**config.mk**
```make
export PLATFORM = ihp-sg13g2
export DESIGN_NAME = unary_operand_encoder
export DESIGN_NICKNAME = d
export VERILOG_FILES = /design/src/rtl/unary_pkg.sv /design/src/rtl/unary_sat_down_counter.sv /design/src/rtl/unary_operand_encoder.sv
export SDC_FILE = /design/constraint.sdc
export NUM_CORES = 1
export LEC_CHECK = 0
export BUFFER_PORTS_ARGS = -buffer_cell sg13g2_buf_4
export CAP_MARGIN = 20
export CORE_MARGIN = 18
export CORE_UTILIZATION = 35
export CTS_BUF_LIST = sg13g2_buf_8 sg13g2_buf_16
export CTS_CLUSTER_SIZE = 8
export DETAILED_ROUTE_END_ITERATION = 8
export PLACE_DENSITY = 0.49
export RECOVER_POWER = 100
export SYNTH_ARGS = -nofsm -noshare
export SYNTH_HDL_FRONTEND = slang
export SYNTH_SLANG_ARGS = --single-unit
```
**constraint.sdc**
```tcl
create_clock -name clk -period 2.2 [get_ports clk]
set_clock_uncertainty 0.05 [all_clocks]
set_input_delay 0.11 -clock clk [delete_from_list [all_inputs] [get_ports clk]]
set_output_delay 0.11 -clock clk [all_outputs]
set_load 0.02 [all_outputs]
```
**src/rtl/unary_pkg.sv**
```systemverilog
// Shared types and helpers for the unary operand encoder.
// Holds the sequencing state enum, the default operand ceiling and the
// small integer helpers used to clamp operands and size the beat counter.
package unary_pkg;

   typedef enum logic [2:0] {
      IDLE   = 3'd0,
      LOAD   = 3'd1,
      SETTLE = 3'd2,
      DRAIN  = 3'd3,
      DONE   = 3'd4
   } stateT;

   localparam int unsigned DEFAULT_MAX_VAL = 8;

   // Saturate a binary operand to the largest value the unary stream may carry.
   function automatic int unsigned clampToMax(input int unsigned value, input int unsigned maxVal);
      return (value > maxVal) ? maxVal : value;
   endfunction

   function automatic int unsigned maxOf(input int unsigned x, input int unsigned y);
      return (x > y) ? x : y;
   endfunction

endpackage

```
**src/rtl/unary_sat_down_counter.sv**
```systemverilog
// Saturating down counter for one operand of the unary encoder.
// Clamps the binary operand on load, decrements by one per enabled beat and
// parks at zero, so the owner can read "bits still to emit" directly.
module unary_sat_down_counter
   import unary_pkg::*;
#(
   parameter int unsigned WIDTH   = 4,
   parameter int unsigned MAX_VAL = DEFAULT_MAX_VAL
) (
   input  logic             clk,
   input  logic             rst,
   input  logic             load_i,
   input  logic [WIDTH-1:0] value_i,
   input  logic             dec_i,
   output logic [WIDTH-1:0] clampedVal_o,
   output logic             clamped_o,
   output logic [WIDTH-1:0] cnt_o,
   output logic             zero_o
);

   logic [WIDTH-1:0] cnt_q;
   logic [WIDTH-1:0] cnt_d;

   // The clamped view of the incoming operand is offered combinationally so the
   // owner can decide its first beat and the sticky saturation flag in the same
   // cycle the operand is accepted.
   always_comb begin
      clampedVal_o = WIDTH'(clampToMax(32'(value_i), MAX_VAL));
      clamped_o    = (32'(value_i) > MAX_VAL);
   end

   // Load wins over decrement; a decrement at zero is dropped so the count
   // never wraps back to the top of its range.
   always_comb begin
      cnt_d = cnt_q;
      if (load_i) begin
         cnt_d = clampedVal_o;
      end else if (dec_i && (cnt_q != '0)) begin
         cnt_d = cnt_q - WIDTH'(1);
      end
   end

   // Count register, cleared immediately by reset.
   always_ff @(posedge clk or posedge rst) begin
      if (rst) begin
         cnt_q <= '0;
      end else begin
         cnt_q <= cnt_d;
      end
   end

   assign cnt_o  = cnt_q;
   assign zero_o = (cnt_q == '0);

endmodule

```
**src/rtl/unary_operand_encoder.sv**
```systemverilog
// Upstream feeder for the unary adder stage.
// Accepts two binary operands, serialises them as unary bursts on A/B and
// steps the adder through load, settle and drain phases before pulsing done.
// Every output is a register whose next value is decided from the next state,
// so a beat computed at a clock edge is the one the adder sees in the
// following cycle.
module unary_operand_encoder
   import unary_pkg::*;
#(
   parameter int unsigned WIDTH         = 4,
   parameter int unsigned MAX_VAL       = DEFAULT_MAX_VAL,
   parameter int unsigned SETTLE_CYCLES = 1,
   parameter int unsigned DRAIN_CYCLES  = 9
) (
   input  logic             clk,
   input  logic             rst,
   input  logic             start,
   input  logic [WIDTH-1:0] a_val,
   input  logic [WIDTH-1:0] b_val,
   input  logic             stall,
   output logic             A,
   output logic             B,
   output logic             en,
   output logic             read_or_write,
   output logic             busy,
   output logic             sat,
   output logic             done
);

   // One beat counter times every phase, so it must hold the longest of them.
   localparam int unsigned BEAT_MAX = maxOf(maxOf(MAX_VAL, DRAIN_CYCLES), SETTLE_CYCLES);
   localparam int unsigned BEAT_W   = $clog2(BEAT_MAX + 1);

   localparam logic [BEAT_W-1:0] BEAT_ONE    = BEAT_W'(1);
   localparam logic [BEAT_W-1:0] SETTLE_LOAD = BEAT_W'(SETTLE_CYCLES);
   localparam logic [BEAT_W-1:0] DRAIN_LOAD  = BEAT_W'(DRAIN_CYCLES);

   stateT             state_q, state_d;
   logic [BEAT_W-1:0] beat_q, beat_d;

   logic a_q, a_d;
   logic b_q, b_d;
   logic en_q, en_d;
   logic rw_q, rw_d;
   logic busy_q, busy_d;
   logic sat_q, sat_d;
   logic done_q, done_d;

   logic             cntLoad;
   logic             cntDec;
   logic [WIDTH-1:0] clampedA, clampedB;
   logic             clampFlagA, clampFlagB;
   logic [WIDTH-1:0] cntA, cntB;
   logic             zeroA, zeroB;

   unary_sat_down_counter #(
      .WIDTH   (WIDTH),
      .MAX_VAL (MAX_VAL)
   ) counterA (
      .clk          (clk),
      .rst          (rst),
      .load_i       (cntLoad),
      .value_i      (a_val),
      .dec_i        (cntDec),
      .clampedVal_o (clampedA),
      .clamped_o    (clampFlagA),
      .cnt_o        (cntA),
      .zero_o       (zeroA)
   );

   unary_sat_down_counter #(
      .WIDTH   (WIDTH),
      .MAX_VAL (MAX_VAL)
   ) counterB (
      .clk          (clk),
      .rst          (rst),
      .load_i       (cntLoad),
      .value_i      (b_val),
      .dec_i        (cntDec),
      .clampedVal_o (clampedB),
      .clamped_o    (clampFlagB),
      .cnt_o        (cntB),
      .zero_o       (zeroB)
   );

   // Next-state and next-output decision. The operand counters hold the bits
   // still owed including the one on the wire, so the next beat is high only
   // while a counter is above one. A stall freezes state, beat count and
   // operand counters and blanks en/A/B while keeping the phase on
   // read_or_write. The phase lengths assume SETTLE_CYCLES and DRAIN_CYCLES
   // are both at least one.
   always_comb begin
      state_d = state_q;
      beat_d  = beat_q;
      cntLoad = 1'b0;
      cntDec  = 1'b0;
      a_d     = 1'b0;
      b_d     = 1'b0;
      en_d    = 1'b0;
      rw_d    = 1'b0;
      done_d  = 1'b0;
      sat_d   = sat_q;

      case (state_q)
         IDLE: begin
            if (start) begin
               cntLoad = 1'b1;
               sat_d   = clampFlagA | clampFlagB;
               en_d    = 1'b1;
               if ((clampedA == '0) && (clampedB == '0)) begin
                  state_d = SETTLE;
                  beat_d  = SETTLE_LOAD;
               end else begin
                  state_d = LOAD;
                  beat_d  = BEAT_W'(maxOf(32'(clampedA), 32'(clampedB)));
                  a_d     = (clampedA != '0);
                  b_d     = (clampedB != '0);
               end
            end
         end

         LOAD: begin
            if (!stall) begin
               cntDec = 1'b1;
               en_d   = 1'b1;
               if (beat_q <= BEAT_ONE) begin
                  state_d = SETTLE;
                  beat_d  = SETTLE_LOAD;
               end else begin
                  beat_d = beat_q - BEAT_ONE;
                  a_d    = !zeroA && (cntA != WIDTH'(1));
                  b_d    = !zeroB && (cntB != WIDTH'(1));
               end
            end
         end

         SETTLE: begin
            if (!stall) begin
               en_d = 1'b1;
               if (beat_q <= BEAT_ONE) begin
                  state_d = DRAIN;
                  beat_d  = DRAIN_LOAD;
                  rw_d    = 1'b1;
               end else begin
                  beat_d = beat_q - BEAT_ONE;
               end
            end
         end

         DRAIN: begin
            rw_d = 1'b1;
            if (!stall) begin
               if (beat_q <= BEAT_ONE) begin
                  state_d = DONE;
                  beat_d  = '0;
                  rw_d    = 1'b0;
                  done_d  = 1'b1;
               end else begin
                  beat_d = beat_q - BEAT_ONE;
                  en_d   = 1'b1;
               end
            end
         end

         DONE: begin
            state_d = IDLE;
            beat_d  = '0;
         end

         default: begin
            state_d = IDLE;
            beat_d  = '0;
         end
      endcase

      busy_d = (state_d != IDLE);
   end

   // State, beat counter and output registers; reset aborts any sequence at once.
   always_ff @(posedge clk or posedge rst) begin
      if (rst) begin
         state_q <= IDLE;
         beat_q  <= '0;
         a_q     <= 1'b0;
         b_q     <= 1'b0;
         en_q    <= 1'b0;
         rw_q    <= 1'b0;
         busy_q  <= 1'b0;
         sat_q   <= 1'b0;
         done_q  <= 1'b0;
      end else begin
         state_q <= state_d;
         beat_q  <= beat_d;
         a_q     <= a_d;
         b_q     <= b_d;
         en_q    <= en_d;
         rw_q    <= rw_d;
         busy_q  <= busy_d;
         sat_q   <= sat_d;
         done_q  <= done_d;
      end
   end

   assign A             = a_q;
   assign B             = b_q;
   assign en            = en_q;
   assign read_or_write = rw_q;
   assign busy          = busy_q;
   assign sat           = sat_q;
   assign done          = done_q;

endmodule
```
# [After elaboration in Yosys (flattened, before gate mapping)]
# Index checks and enable logic that the tools add are counted.
[classes] add_sub_neg=3 order_cmp=4 eq_ne=9 muxes=47 bitwise_logic=1 n_reduce_logical=22
[op_table] operator="4-bit two-way mux" count=15
[op_table] operator="3-bit two-way mux" count=7
[op_table] operator="1-bit two-way mux" count=18
[op_table] operator="4-bit logical NOT" count=4
[op_table] operator="4-bit case mux with 4 select lines" count=1
[op_table] operator="4-bit nonzero test" count=4
[op_table] operator="3-bit case mux with 4 select lines" count=1
[op_table] operator="4-bit by 1-bit subtractor with 4-bit output (second input constant)" count=3
[op_table] operator="4-bit greater-than comparator (second input constant)" count=2
[op_table] operator="2-bit inequality test (second input constant)" count=4
[op_table] operator="4-bit by 1-bit inequality test with 1-bit output (second input constant)" count=2
[op_table] operator="3-bit by 2-bit equality test with 1-bit output (second input constant)" count=2
[op_table] operator="1-bit case mux with 2 select lines" count=3
[op_table] operator="1-bit logical AND" count=5
[op_table] operator="4-bit greater-than comparator" count=1
[op_table] operator="4-bit by 1-bit <= comparator with 1-bit output (second input constant)" count=1
[op_table] operator="4-bit AND reduction" count=1
[op_table] operator="2-bit nonzero test" count=2
[op_table] operator="3-bit by 1-bit equality test with 1-bit output (second input constant)" count=1
[op_table] operator="3-bit logical NOT" count=1
[op_table] operator="1-bit case mux with 3 select lines" count=1
[op_table] operator="3-bit nonzero test" count=1
[op_table] operator="1-bit logical NOT" count=2
[op_table] operator="2-bit two-way mux" count=1
[op_table] operator="3 further kinds" count=3
[word_totals] register_bits=22 input_bits=12 out_inout_bits=7 word_cells=97

# [Longest topological paths before layout]
# Gate-level depths: netlist (run 1).
[logic_depth] ltp_word=8 depth_mapped=7 depth_no_buf=5

# [Modules after synthesis]
# From an unflattened synthesis (run 1), not the netlist that was laid out.
[hier_totals] cells_unflattened=179 area_unflattened_um2=2585.3
[modules_own_cells] module="unary_operand_encoder" n_inst=1 cells_each=113 area_per_inst_um2=1649.2 seq_area_each_um2=636.9
[modules_own_cells] module="unary_sat_down_counter" n_inst=2 cells_each=33 area_per_inst_um2=468.1 seq_area_each_um2=196.0

# [Worst setup path after synthesis (run 1)]
# Ideal clock, no wire load.
[synth_path] kind="flip-flop to flip-flop" startpoint="reg, netlist name done" endpoint="reg counterB.cnt_q[0] (netlist: counterB.cnt_o[0])" setup_time_ns=0.122 t_arrival_ns=0.831 required_time_ns=2.028 setup_slack_ns=1.197 stages_incl_launch_ff=7 n_path_buf=2 synth_period_minus_slack_ns=1.003 cell_sequence="dfrbpq_1 buf_8 nor2_2 o21ai_1 buf_4 a21oi_2 mux2_1"
[synth_lines] element="to (signal assigned)" line="unary_sat_down_counter.sv:48" text="cnt_q <= cnt_d;"
[synth_lines] element="to (decl)" line="unary_sat_down_counter.sv:21" text="logic [WIDTH-1:0] cnt_q;"

==> impl_metrics.csv, run 1 <==
group,metric,value,unit
timing,drv_slew,0,
yosys,synth.yosys.seq_area_share,41.0,%
pwr,power.density,595,nW/um^2
clock_network,cts_tree,"built",
floorplan,die-area,14600,um^2
critical_path,path_max_fanout,8,
finish,diodes,0,
detailed_routing,drc_errors,0,
place,finalWeightedCongestion,0.491,
floorplan,io_pins,19,
global_routing,grt_pass1_wl,7820,um
clock_network,cts_hold_buf,0,
detailed_routing,dr.first_iter.drc_count,53,
place,hpwl,3740,um
finish,final_cell_mix,"22 x o21ai_1, 21 x dfrbpq_1, 21 x nor2_1, 21 x inv_1, 16 x buf_1",
finish,fin_util,40.0,%
min_path,hold_path.class,"primary input to flop",
floorplan,die_h,121,um
critical_path,end_kind,"flop",
finish,final_common_cell,"o21ai_1",
yosys,synth.area.top_cells,"dfrbpq_1 41%, o21ai_1 7.9%, nor2_1 5.8%",
yosys,avgSynthCellArea,14.5,um^2
pwr,p_leak,270,nW
finish,layout-drive-gt1-share,9.45,%
yosys,yosys.area.top_type_share,41.0,%
place,io_buffers,18,
finish,areaGrowthSynthToFinish,11.2,%
yosys,synthesis.nets,185,
global_routing,gr-total-overflow,0,
timing,slew_headroom,87.6,%
flow_run,cap_violations,0,
detailed_routing,final_antenna_net_count,0,
clock_network,cts_setup_buffers,0,
floorplan,core-area,6990,um^2
yosys,yosysTopAreaCell,"dfrbpq_1",
timing,setup-tns-final,0,ns
detailed_routing,dr.pass1.iters,4,
floorplan,die_w,121,um
clock_network,clock_latency,0.14,ns
finish,nets,212,
global_routing,antenna_found_initial,0,
timing,finalHoldViolations,0,
timing,fmax,773,MHz
critical_path,crit_required,2.17,ns
clock_network,htree_levels,2,
place,placed_cell_area,2730,um^2
clock_network,cts_buffers,5,
yosys,yosys_warnings,1,
clock_network,cts_buffer_depth,2,
timing,period_minus_slack,1.29,ns
critical_path,criticalPathCategory,"flop to flop",
floorplan,row_count,22,
finish,num-fill-cells,469,
critical_path,start_kind,"flop",
timing,fin_crit_sh,58.8,%
detailed_routing,routed_wl,4700,um
clock_network,clk_pin_slew,0.03,ns
clock_network,cts_repair_resize_count,0,
timing,drv_fanout,0,
timing,tightestPinTransition,0.310,ns
floorplan,nWellTaps,0,
global_routing,grt_pass1_vias,1320,
status,status,"finished, final reports clean",
yosys,syn_inst,173,
clock_network,cts.sinks,21,
detailed_routing,wl_per_cell,23.4,um
clock_network,clock-root-buffer,"buf_8",
pwr,finalPower,1.66,mW
timing,rsz0062_at_grt,"false",
yosys,synthFlopType,"dfrbpq_1",
pwr,peakVddDrop,5410,uV
global_routing,grt_max_degree,9,
finish,final_area,2790,um^2
timing,finalSetupViolCount,0,
yosys,ys_ff_latch,21,
critical_path,critPathArrivalTime,1.26,ns
floorplan,start_util,35.9,%
yosys,syn_area,2510,um^2
yosys,synth_cell_types,30,
global_routing,track_usage,4.86,%
detailed_routing,viasPerCell,6.39,
detailed_routing,vias,1285,
[final cells by class]
| type | instances | area [um^2] | share of cell area [%] |
|---|---|---|---|
| Multi-Input combinational cell | 127 | 1260 | 45.0 |
| Clock buffer | 5 | 118 | 4.22 |
| Inverter | 18 | 98.0 | 3.51 |
| Clock inverter | 3 | 16.3 | 0.585 |
| Sequential cell | 21 | 1030 | 36.8 |
| Timing Repair Buffer | 27 | 276 | 9.88 |
[final timing paths]
| path | from | endpoint | slack (ns) | cells after the start |
|---|---|---|---|---|
| min in group asynchronous | rst | counterA.cnt_o[3] | 0.43 | 2 |
| max in group asynchronous | rst | counterA.cnt_o[0] | 1.37 | 3 |
| min | stall | en | 0.10 | 2 |
| min reg2reg | sat | sat | 0.24 | 2 |
| max | done | counterB.cnt_o[1] | 0.91 | 7 |
| max reg2reg | done | counterB.cnt_o[1] | 0.91 | 7 |
[critical path, cell delays in order (launching register included)]
cell and delay (ns):
dfrbpq_1 0.22, nor2_1 0.15, nand2_1 0.19, buf_1 0.16, buf_1 0.15, nor2_1 0.08
a22oi_1 0.09, a21oi_1 0.08
[cells in the mapped netlist, drive strengths merged (5+ instances only)]
cell type	count
a221oi	8
o21ai	22
nor2b	10
a22oi	8
or3	5
nand2	12
buf	7
nor3	5
a21oi	13
nor2	22
inv	18
dfrbpq	21
[metrics by stage]
stage               worst slack [ns]  hold slack [ns]  cells
floorplan                       1.20            0.145    173
global placement                1.07            0.236    193
detailed placement              1.04            0.244    193
CTS                             1.03            0.103    201
global route                   0.773            0.107    201
finish                         0.907            0.102    201
[metal layers]
| metal | vias to the layer above | part of all wire (%) | wire, um | global-route usage [%] |
|---|---|---|---|---|
| Metal1 | 680 | - | - | - |
| Metal2 | 589 | 47 | 2200 | 10.5 |
| Metal3 | 16 | 52 | 2450 | 9.02 |
| Metal4 | 0 | 1.0 | 47 | 0 |
| Metal5 | - | 0 | 0 | 0 |
[flip-flops by register name, indices dropped and copies added (netlist names)]
name,cells
A,1
B,1
beat_q,4
busy,1
counterA.cnt_o,4
counterB.cnt_o,4
done,1
en,1
read_or_write,1
sat,1
state_q,2
[logic make-up (layout without fill, tap and decap cells)]
group                  Yosys count  count (layout)  share of synthesized area [%]
AO/OA/AOI/OAI                   54              54                           22.7
XOR/XNOR                         2               2                           1.16
buffers and inverters           25              53                           8.09
flip-flops                      21              21                           41.0
multiplexers                     3               3                           2.17
AND/OR/NAND/NOR                 68              68                           24.9
[power by group]
| group | total (mW) | switching, mW | internal, mW |
|---|---|---|---|
| logic | 0.544 | 0.315 | 0.229 |
| registers | 0.841 | 0.0854 | 0.756 |
| clock network | 0.276 | 0.104 | 0.172 |
| total | 1.66 | 0.504 | 1.16 |
Note: power is estimated with default switching activity, not from simulation.
==> inputs of run 2 (changes only) <==
Settings changed: ABC_AREA set to 1.
Clock period 2.2 ns to 1.2 ns, I/O delays scaled along.
==> run 2 against run 1 <==
Against the previous run: sequential cell count is the same; core utilization grew 4.3 points; fmax grew 15%; critical path depth grew 2; clock power grew 87%; setup slack lost 0.83 ns; final cell count grew 7.5%; clock-buffer cell count is the same.
==> impl_metrics.csv, run 2 <==
group,metric,value,unit
pwr,power.density,1120,nW/um^2
place,placed_cell_area,2620,um^2
flow_run,cap_violations,0,
pwr,peakVddDrop,7790,uV
detailed_routing,viasPerCell,5.94,
critical_path,crit_slowest_cell,"dfrbpq_2",
detailed_routing,drc_errors,0,
timing,drv_fanout,0,
finish,final_area,2840,um^2
floorplan,io_pins,19,
yosys,yosys.area.top_type_share,44.8,%
clock_network,clk_pin_slew,0.03,ns
global_routing,antenna_found_initial,0,
critical_path,path_max_fanout,5,
yosys,synth.area.top_cells,"dfrbpq_1 45%, nand2_1 9.8%, nor2_1 7.3%",
clock_network,htree_levels,2,
yosys,ys_ff_latch,21,
global_routing,track_usage,5.09,%
global_routing,gr-total-overflow,0,
yosys,synth_cell_types,23,
timing,fmax,893,MHz
clock_network,cts_tree,"built",
timing,period_minus_slack,1.12,ns
critical_path,end_kind,"flop",
critical_path,cpMostUsedCell,"nor2_2",
place,placed_cells,199,
floorplan,die_w,117,um
timing,fin_crit_sh,93.4,%
finish,areaGrowthSynthToFinish,23.5,%
floorplan,start_util,35.9,%
critical_path,reg2reg_to,"counterB.cnt_o[2]",
floorplan,nWellTaps,0,
finish,layout-drive-gt1-share,18.5,%
clock_network,clock-root-buffer,"buf_8",
floorplan,core-area,6400,um^2
detailed_routing,routed_wl,4860,um
yosys,syn_area,2300,um^2
critical_path,criticalPathCategory,"flop to flop",
finish,nets,227,
global_routing,grt_pass1_vias,1261,
detailed_routing,dr.pass1.iters,4,
floorplan,die-area,13700,um^2
clock_network,cts_buffers,5,
yosys,yosys_warnings,1,
min_path,hold_path.class,"primary input to flop",
timing,finalSetupViolCount,0,
finish,num-fill-cells,423,
global_routing,grt_max_degree,9,
critical_path,r2r_setup_slack,0.08,ns
pwr,p_leak,231,nW
critical_path,reg2reg_from,"done",
critical_path,crit_chain,"inv_2 -> nand3_1 -> nor2_2 -> buf_8 -> inv_8 -> a21o_2 -> a21oi_2 -> nor2_2 -> nor2_2",
yosys,synth.yosys.seq_area_share,44.8,%
timing,drv_slew,0,
clock_network,clock_latency,0.14,ns
place,finalWeightedCongestion,0.466,
critical_path,critPathArrivalTime,1.10,ns
yosys,synthTopCellsByCount,"31 x nand2_1, 23 x inv_1, 23 x nor2_1",
detailed_routing,wl_per_cell,22.5,um
critical_path,start_kind,"flop",
yosys,synthFlopType,"dfrbpq_1",
finish,final_cell_mix,"31 x nand2_1, 23 x inv_1, 21 x nor2_1",
clock_network,cts_buffer_depth,2,
yosys,synthesis.nets,185,
global_routing,grt_pass1_wl,7620,um
detailed_routing,vias,1283,
clock_network,cts_hold_buf,0,
floorplan,row_count,21,
yosys,yosysTopAreaCell,"dfrbpq_1",
timing,slew_headroom,90.8,%
place,hpwl,3830,um
yosys,syn_inst,173,
yosys,avgSynthCellArea,13.3,um^2
critical_path,crit_path_end,"counterB.cnt_o[2]",
timing,finalHoldViolations,0,
detailed_routing,dr.first_iter.drc_count,111,
critical_path,rr_worst_depth,9,
finish,diodes,0,
critical_path,crit_path_max_incr_delay,0.20,ns
finish,final_common_cell,"nand2_1",
floorplan,die_h,117,um
min_path,hold_depth,2,
place,io_buffers,18,
detailed_routing,final_antenna_net_count,0,
yosys,yosysMostFrequentCell,"nand2_1",
critical_path,crit_required,1.17,ns
critical_path,startpoint,"done",
finish,final_cells,216,
status,status,"finished, final reports clean",
timing,tightestPinTransition,0.232,ns
clock_network,cts.sinks,21,
-- run 2: changes by cell type after synthesis, moves of 3 or more --
cell	change
a221oi_1	-8
nand2_1	+20
nor2_1	+3
buf_4	-5
or3_1	-3
nand3_1	+8
inv_1	+5
and2_1	-3
a21o_1	-3
o21ai_1	-5
nor2b_1	-7
-- run 2: repair_timing --
| action | 4_1_cts | 5_1_grt |
|---|---|---|
| endpoints found under the setup margin | 3 | 8 |
| gates resized for setup | 0 | 12 |
| setup buffers | 3 | 6 |
| pin swaps | 1 | 6 |
-- run 2: layout make-up --
type / instances / area [um^2] / area share, %
multi-input combinational: 125 / 1130 / 39.8
sequential: 21 / 1030 / 36.4
timing repair buffer: 36 / 377 / 13.3
inverter: 26 / 163 / 5.76
clock buffer: 5 / 118 / 4.16
clock inverter: 3 / 16.3 / 0.576
-- run 2: metal layers --
| layer | track usage (%) | up-vias | routed length, um |
|---|---|---|---|
| Metal4 | 0.140 | 0 | 132 |
| Metal2 | 13.3 | 584 | 2700 |
| Metal1 | - | 672 | - |
| Metal3 | 7.67 | 27 | 2030 |
| Metal5 | 0 | - | 0 |
-- run 2: power breakdown --
part           internal, mW  switching, mW  total (mW)
registers              1.39          0.159        1.55
logic                 0.460          0.639        1.10
clock network         0.315          0.202       0.517
total                  2.17           1.00        3.17
-- run 2: kinds of logic (layout without fill, tap and decap cells) --
kind of cell,count (synthesis),after routing,share of synthesized area (%)
compound gates,38,38,16.0
xor+xnor,3,3,1.90
buf+inv,27,70,6.95
flops,21,21,44.8
mux,1,1,0.790
simple gates,83,83,29.5
-- run 2: worst max-delay path, delay by kind of cell, from the launching register on --
kind	cells	cell delay, ns
simple gates	4	0.35
compound gates	2	0.22
flops	1	0.20
buf+inv	3	0.17
-- run 2: how the worst min path moves through the flow --
stage	slack (ns)	end	startpoint
5_1_grt	0.04	en	stall
6_report	0.05	en	stall
3_5_place_dp	0.20	en	stall
4_1_cts	0.04	en	stall
2_1_floorplan	0.09	en	stall
3_3_place_gp	0.20	en	stall
-- run 2: metrics by stage --
step | utilization [%] | setup slack (ns) | TNS [ns] | hold WS (ns) | power (mW)
after global routing | 44.3 | -0.00293 | -0.00293 | 0.0447 | 3.38
after global placement | 40.9 | 0.0467 | 0 | 0.204 | 2.59
final | 44.3 | 0.0796 | 0 | 0.0486 | 3.17
after CTS | 43.6 | 0.0127 | 0 | 0.0414 | 3.16
after detailed placement | 40.9 | -0.0422 | -0.0505 | 0.197 | 2.60
after floorplan | - | 0.0852 | 0 | 0.0921 | 2.25
==> inputs of run 3 (changes only) <==
Settings changed: CTS_BUF_LIST sg13g2_buf_8 sg13g2_buf_16 to unset, PLACE_DENSITY 0.49 to 0.52.
Clock period 1.2 ns to 0.96 ns, I/O delays scaled along.
==> run 3 against run 2 <==
Against the previous run: the flow now finishes with violations (setup timing); hold slack gained 0.055 ns; sequential power grew 21%; core utilization grew 7.1 points; fmax is essentially flat.
==> impl_metrics.csv, run 3 (synthesis results as in run 2) <==
group,metric,value,unit
floorplan,die_h,117,um
floorplan,die-area,13700,um^2
finish,areaGrowthSynthToFinish,43.1,%
clock_network,clk_pin_slew,0.05,ns
critical_path,crit_buf_inv,6,
clock_network,clock_latency,0.19,ns
detailed_routing,vias,1520,
floorplan,start_util,35.9,%
finish,diodes,0,
detailed_routing,drc_errors,0,
place,hpwl,4150,um
global_routing,grt_max_degree,9,
critical_path,crit_path_max_incr_delay,0.22,ns
status,violations,"setup timing",
critical_path,crit_required,0.97,ns
critical_path,end_kind,"flop",
global_routing,antenna_found_initial,0,
place,place_ws,-0.162,ns
critical_path,start_kind,"flop",
finish,final_common_cell,"buf_1",
finish,final_cell_mix,"73 x buf_1, 30 x nand2_1, 20 x inv_1",
finish,num-fill-cells,402,
critical_path,crit_slowest_cell,"dfrbpq_2",
critical_path,crit_chain,"inv_2 -> nand3_1 -> buf_1 -> buf_2 -> inv_2 -> a22oi_1 -> inv_2 -> buf_8 -> a22oi_1",
critical_path,path_max_fanout,5,
pwr,finalPower,4.18,mW
clock_network,cts_buffers,5,
detailed_routing,dr.first_iter.drc_count,113,
timing,fmax,893,MHz
timing,finalHoldViolations,0,
pwr,power.density,1270,nW/um^2
timing,tightestPinTransition,0.221,ns
timing,finalSetupViolCount,18,
detailed_routing,dr.pass1.iters,4,
finish,layout-drive-gt1-share,20.7,%
timing,fin_crit_sh,117,%
timing,drv_slew,0,
clock_network,cts_buffer_depth,2,
pwr,p_leak,210,nW
global_routing,track_usage,5.67,%
clock_network,clock-root-buffer,"buf_4",
critical_path,critPathArrivalTime,1.13,ns
critical_path,criticalPathCategory,"flop to flop",
timing,setup-tns-final,-2.01,ns
global_routing,grt_pass1_vias,1458,
timing,drv_fanout,0,
timing,rsz0062_at_grt,"true",
status,status,"finished, violations left",
global_routing,gr-total-overflow,0,
pwr,peakVddDrop,10500,uV
place,io_buffers,18,
timing,setup_ws,-0.159,ns
timing,slew_headroom,91.2,%
clock_network,cts.sinks,21,
floorplan,core-area,6400,um^2
clock_network,htree_levels,2,
floorplan,nWellTaps,0,
critical_path,cpMostUsedCell,"inv_2",
flow_run,cap_violations,0,
critical_path,crit_family,"buffers and inverters",
detailed_routing,routed_wl,5390,um
floorplan,io_pins,19,
finish,ff_latch_area,1030,um^2
detailed_routing,viasPerCell,5.53,
min_path,hold_path.class,"primary input to flop",
global_routing,grt_pass1_wl,8750,um
floorplan,row_count,21,
timing,period_minus_slack,1.12,ns
floorplan,die_w,117,um
place,finalWeightedCongestion,0.463,
detailed_routing,final_antenna_net_count,0,
finish,multi_input_area,1160,um^2
detailed_routing,wl_per_cell,19.6,um
clock_network,cts_tree,"built",
finish,nets,286,
## run 3: cell count changes in the layout (fill, tap and decap cells not counted), moves of 3 or more
cell | previous run | this run
inv_1 | 23 | 20
buf_4 | 12 | 17
buf_2 | 3 | 6
nor2_2 | 6 | 14
buf_1 | 19 | 73
nor2_1 | 21 | 13
buf_8 | 6 | 2
## run 3: worst reg2reg max path, delay by kind of cell, from the launching register on
kind | cells | stage delay, ns
and+or+nand+nor | 1 | 0.06
DFF | 1 | 0.22
AOI/OAI and AO/OA | 2 | 0.22
buffers and inverters | 6 | 0.44
## run 3: report_power, final
| group | switching, mW | internal, mW | total (mW) |
|---|---|---|---|
| Clock | 0.208 | 0.201 | 0.410 |
| Combinational | 1.04 | 0.860 | 1.90 |
| Sequential | 0.138 | 1.73 | 1.87 |
## run 3: worst paths after layout
check                      cells after the start                end  startpoint  slack, ns
max reg2reg                                    9          beat_q[1]        done      -0.16
min in group asynchronous                      2  counterB.cnt_o[3]         rst       0.31
max in group asynchronous                      3      read_or_write         rst       0.26
min                                            4  counterB.cnt_o[3]    b_val[3]       0.10
max                                            9          beat_q[1]        done      -0.16
min reg2reg                                    2                sat         sat       0.26
## run 3: layout make-up
class / instances / share of cell area [%]
repair buffers: 95 / 25.4
inverters: 26 / 5.02
multi-input cells: 125 / 35.4
clock inverters: 3 / 0.497
clock buffers: 5 / 2.21
flip-flops and latches: 21 / 31.4
## run 3: repair_timing
item,in CTS,in global routing
endpoints found under the setup margin,18,21
setup buffers,14,8
pin swaps,8,12
hold endpoints to repair,0,1
gates resized for setup,15,13
hold buffers,0,1
## run 3: per-layer routing
layer / wire length (um) / GRT usage, % / share of wire, %
Metal5: 0 / 0 / 0
Metal4: 202 / 0 / 3.7
Metal3: 2130 / 7.98 / 39
Metal2: 3060 / 15.8 / 57
## run 3: through the flow
stage / cell area, um^2 / hold WS [ns] / instances / utilization (%)
global route: 3290 / 0.131 / 275 / 51.4
floorplan: 2300 / 0.0801 / 173 / -
global placement: 3000 / 0.208 / 250 / 46.9
detailed placement: 3000 / 0.204 / 250 / 46.9
CTS: 3250 / 0.00624 / 271 / 50.8
finish: 3290 / 0.104 / 275 / 51.4
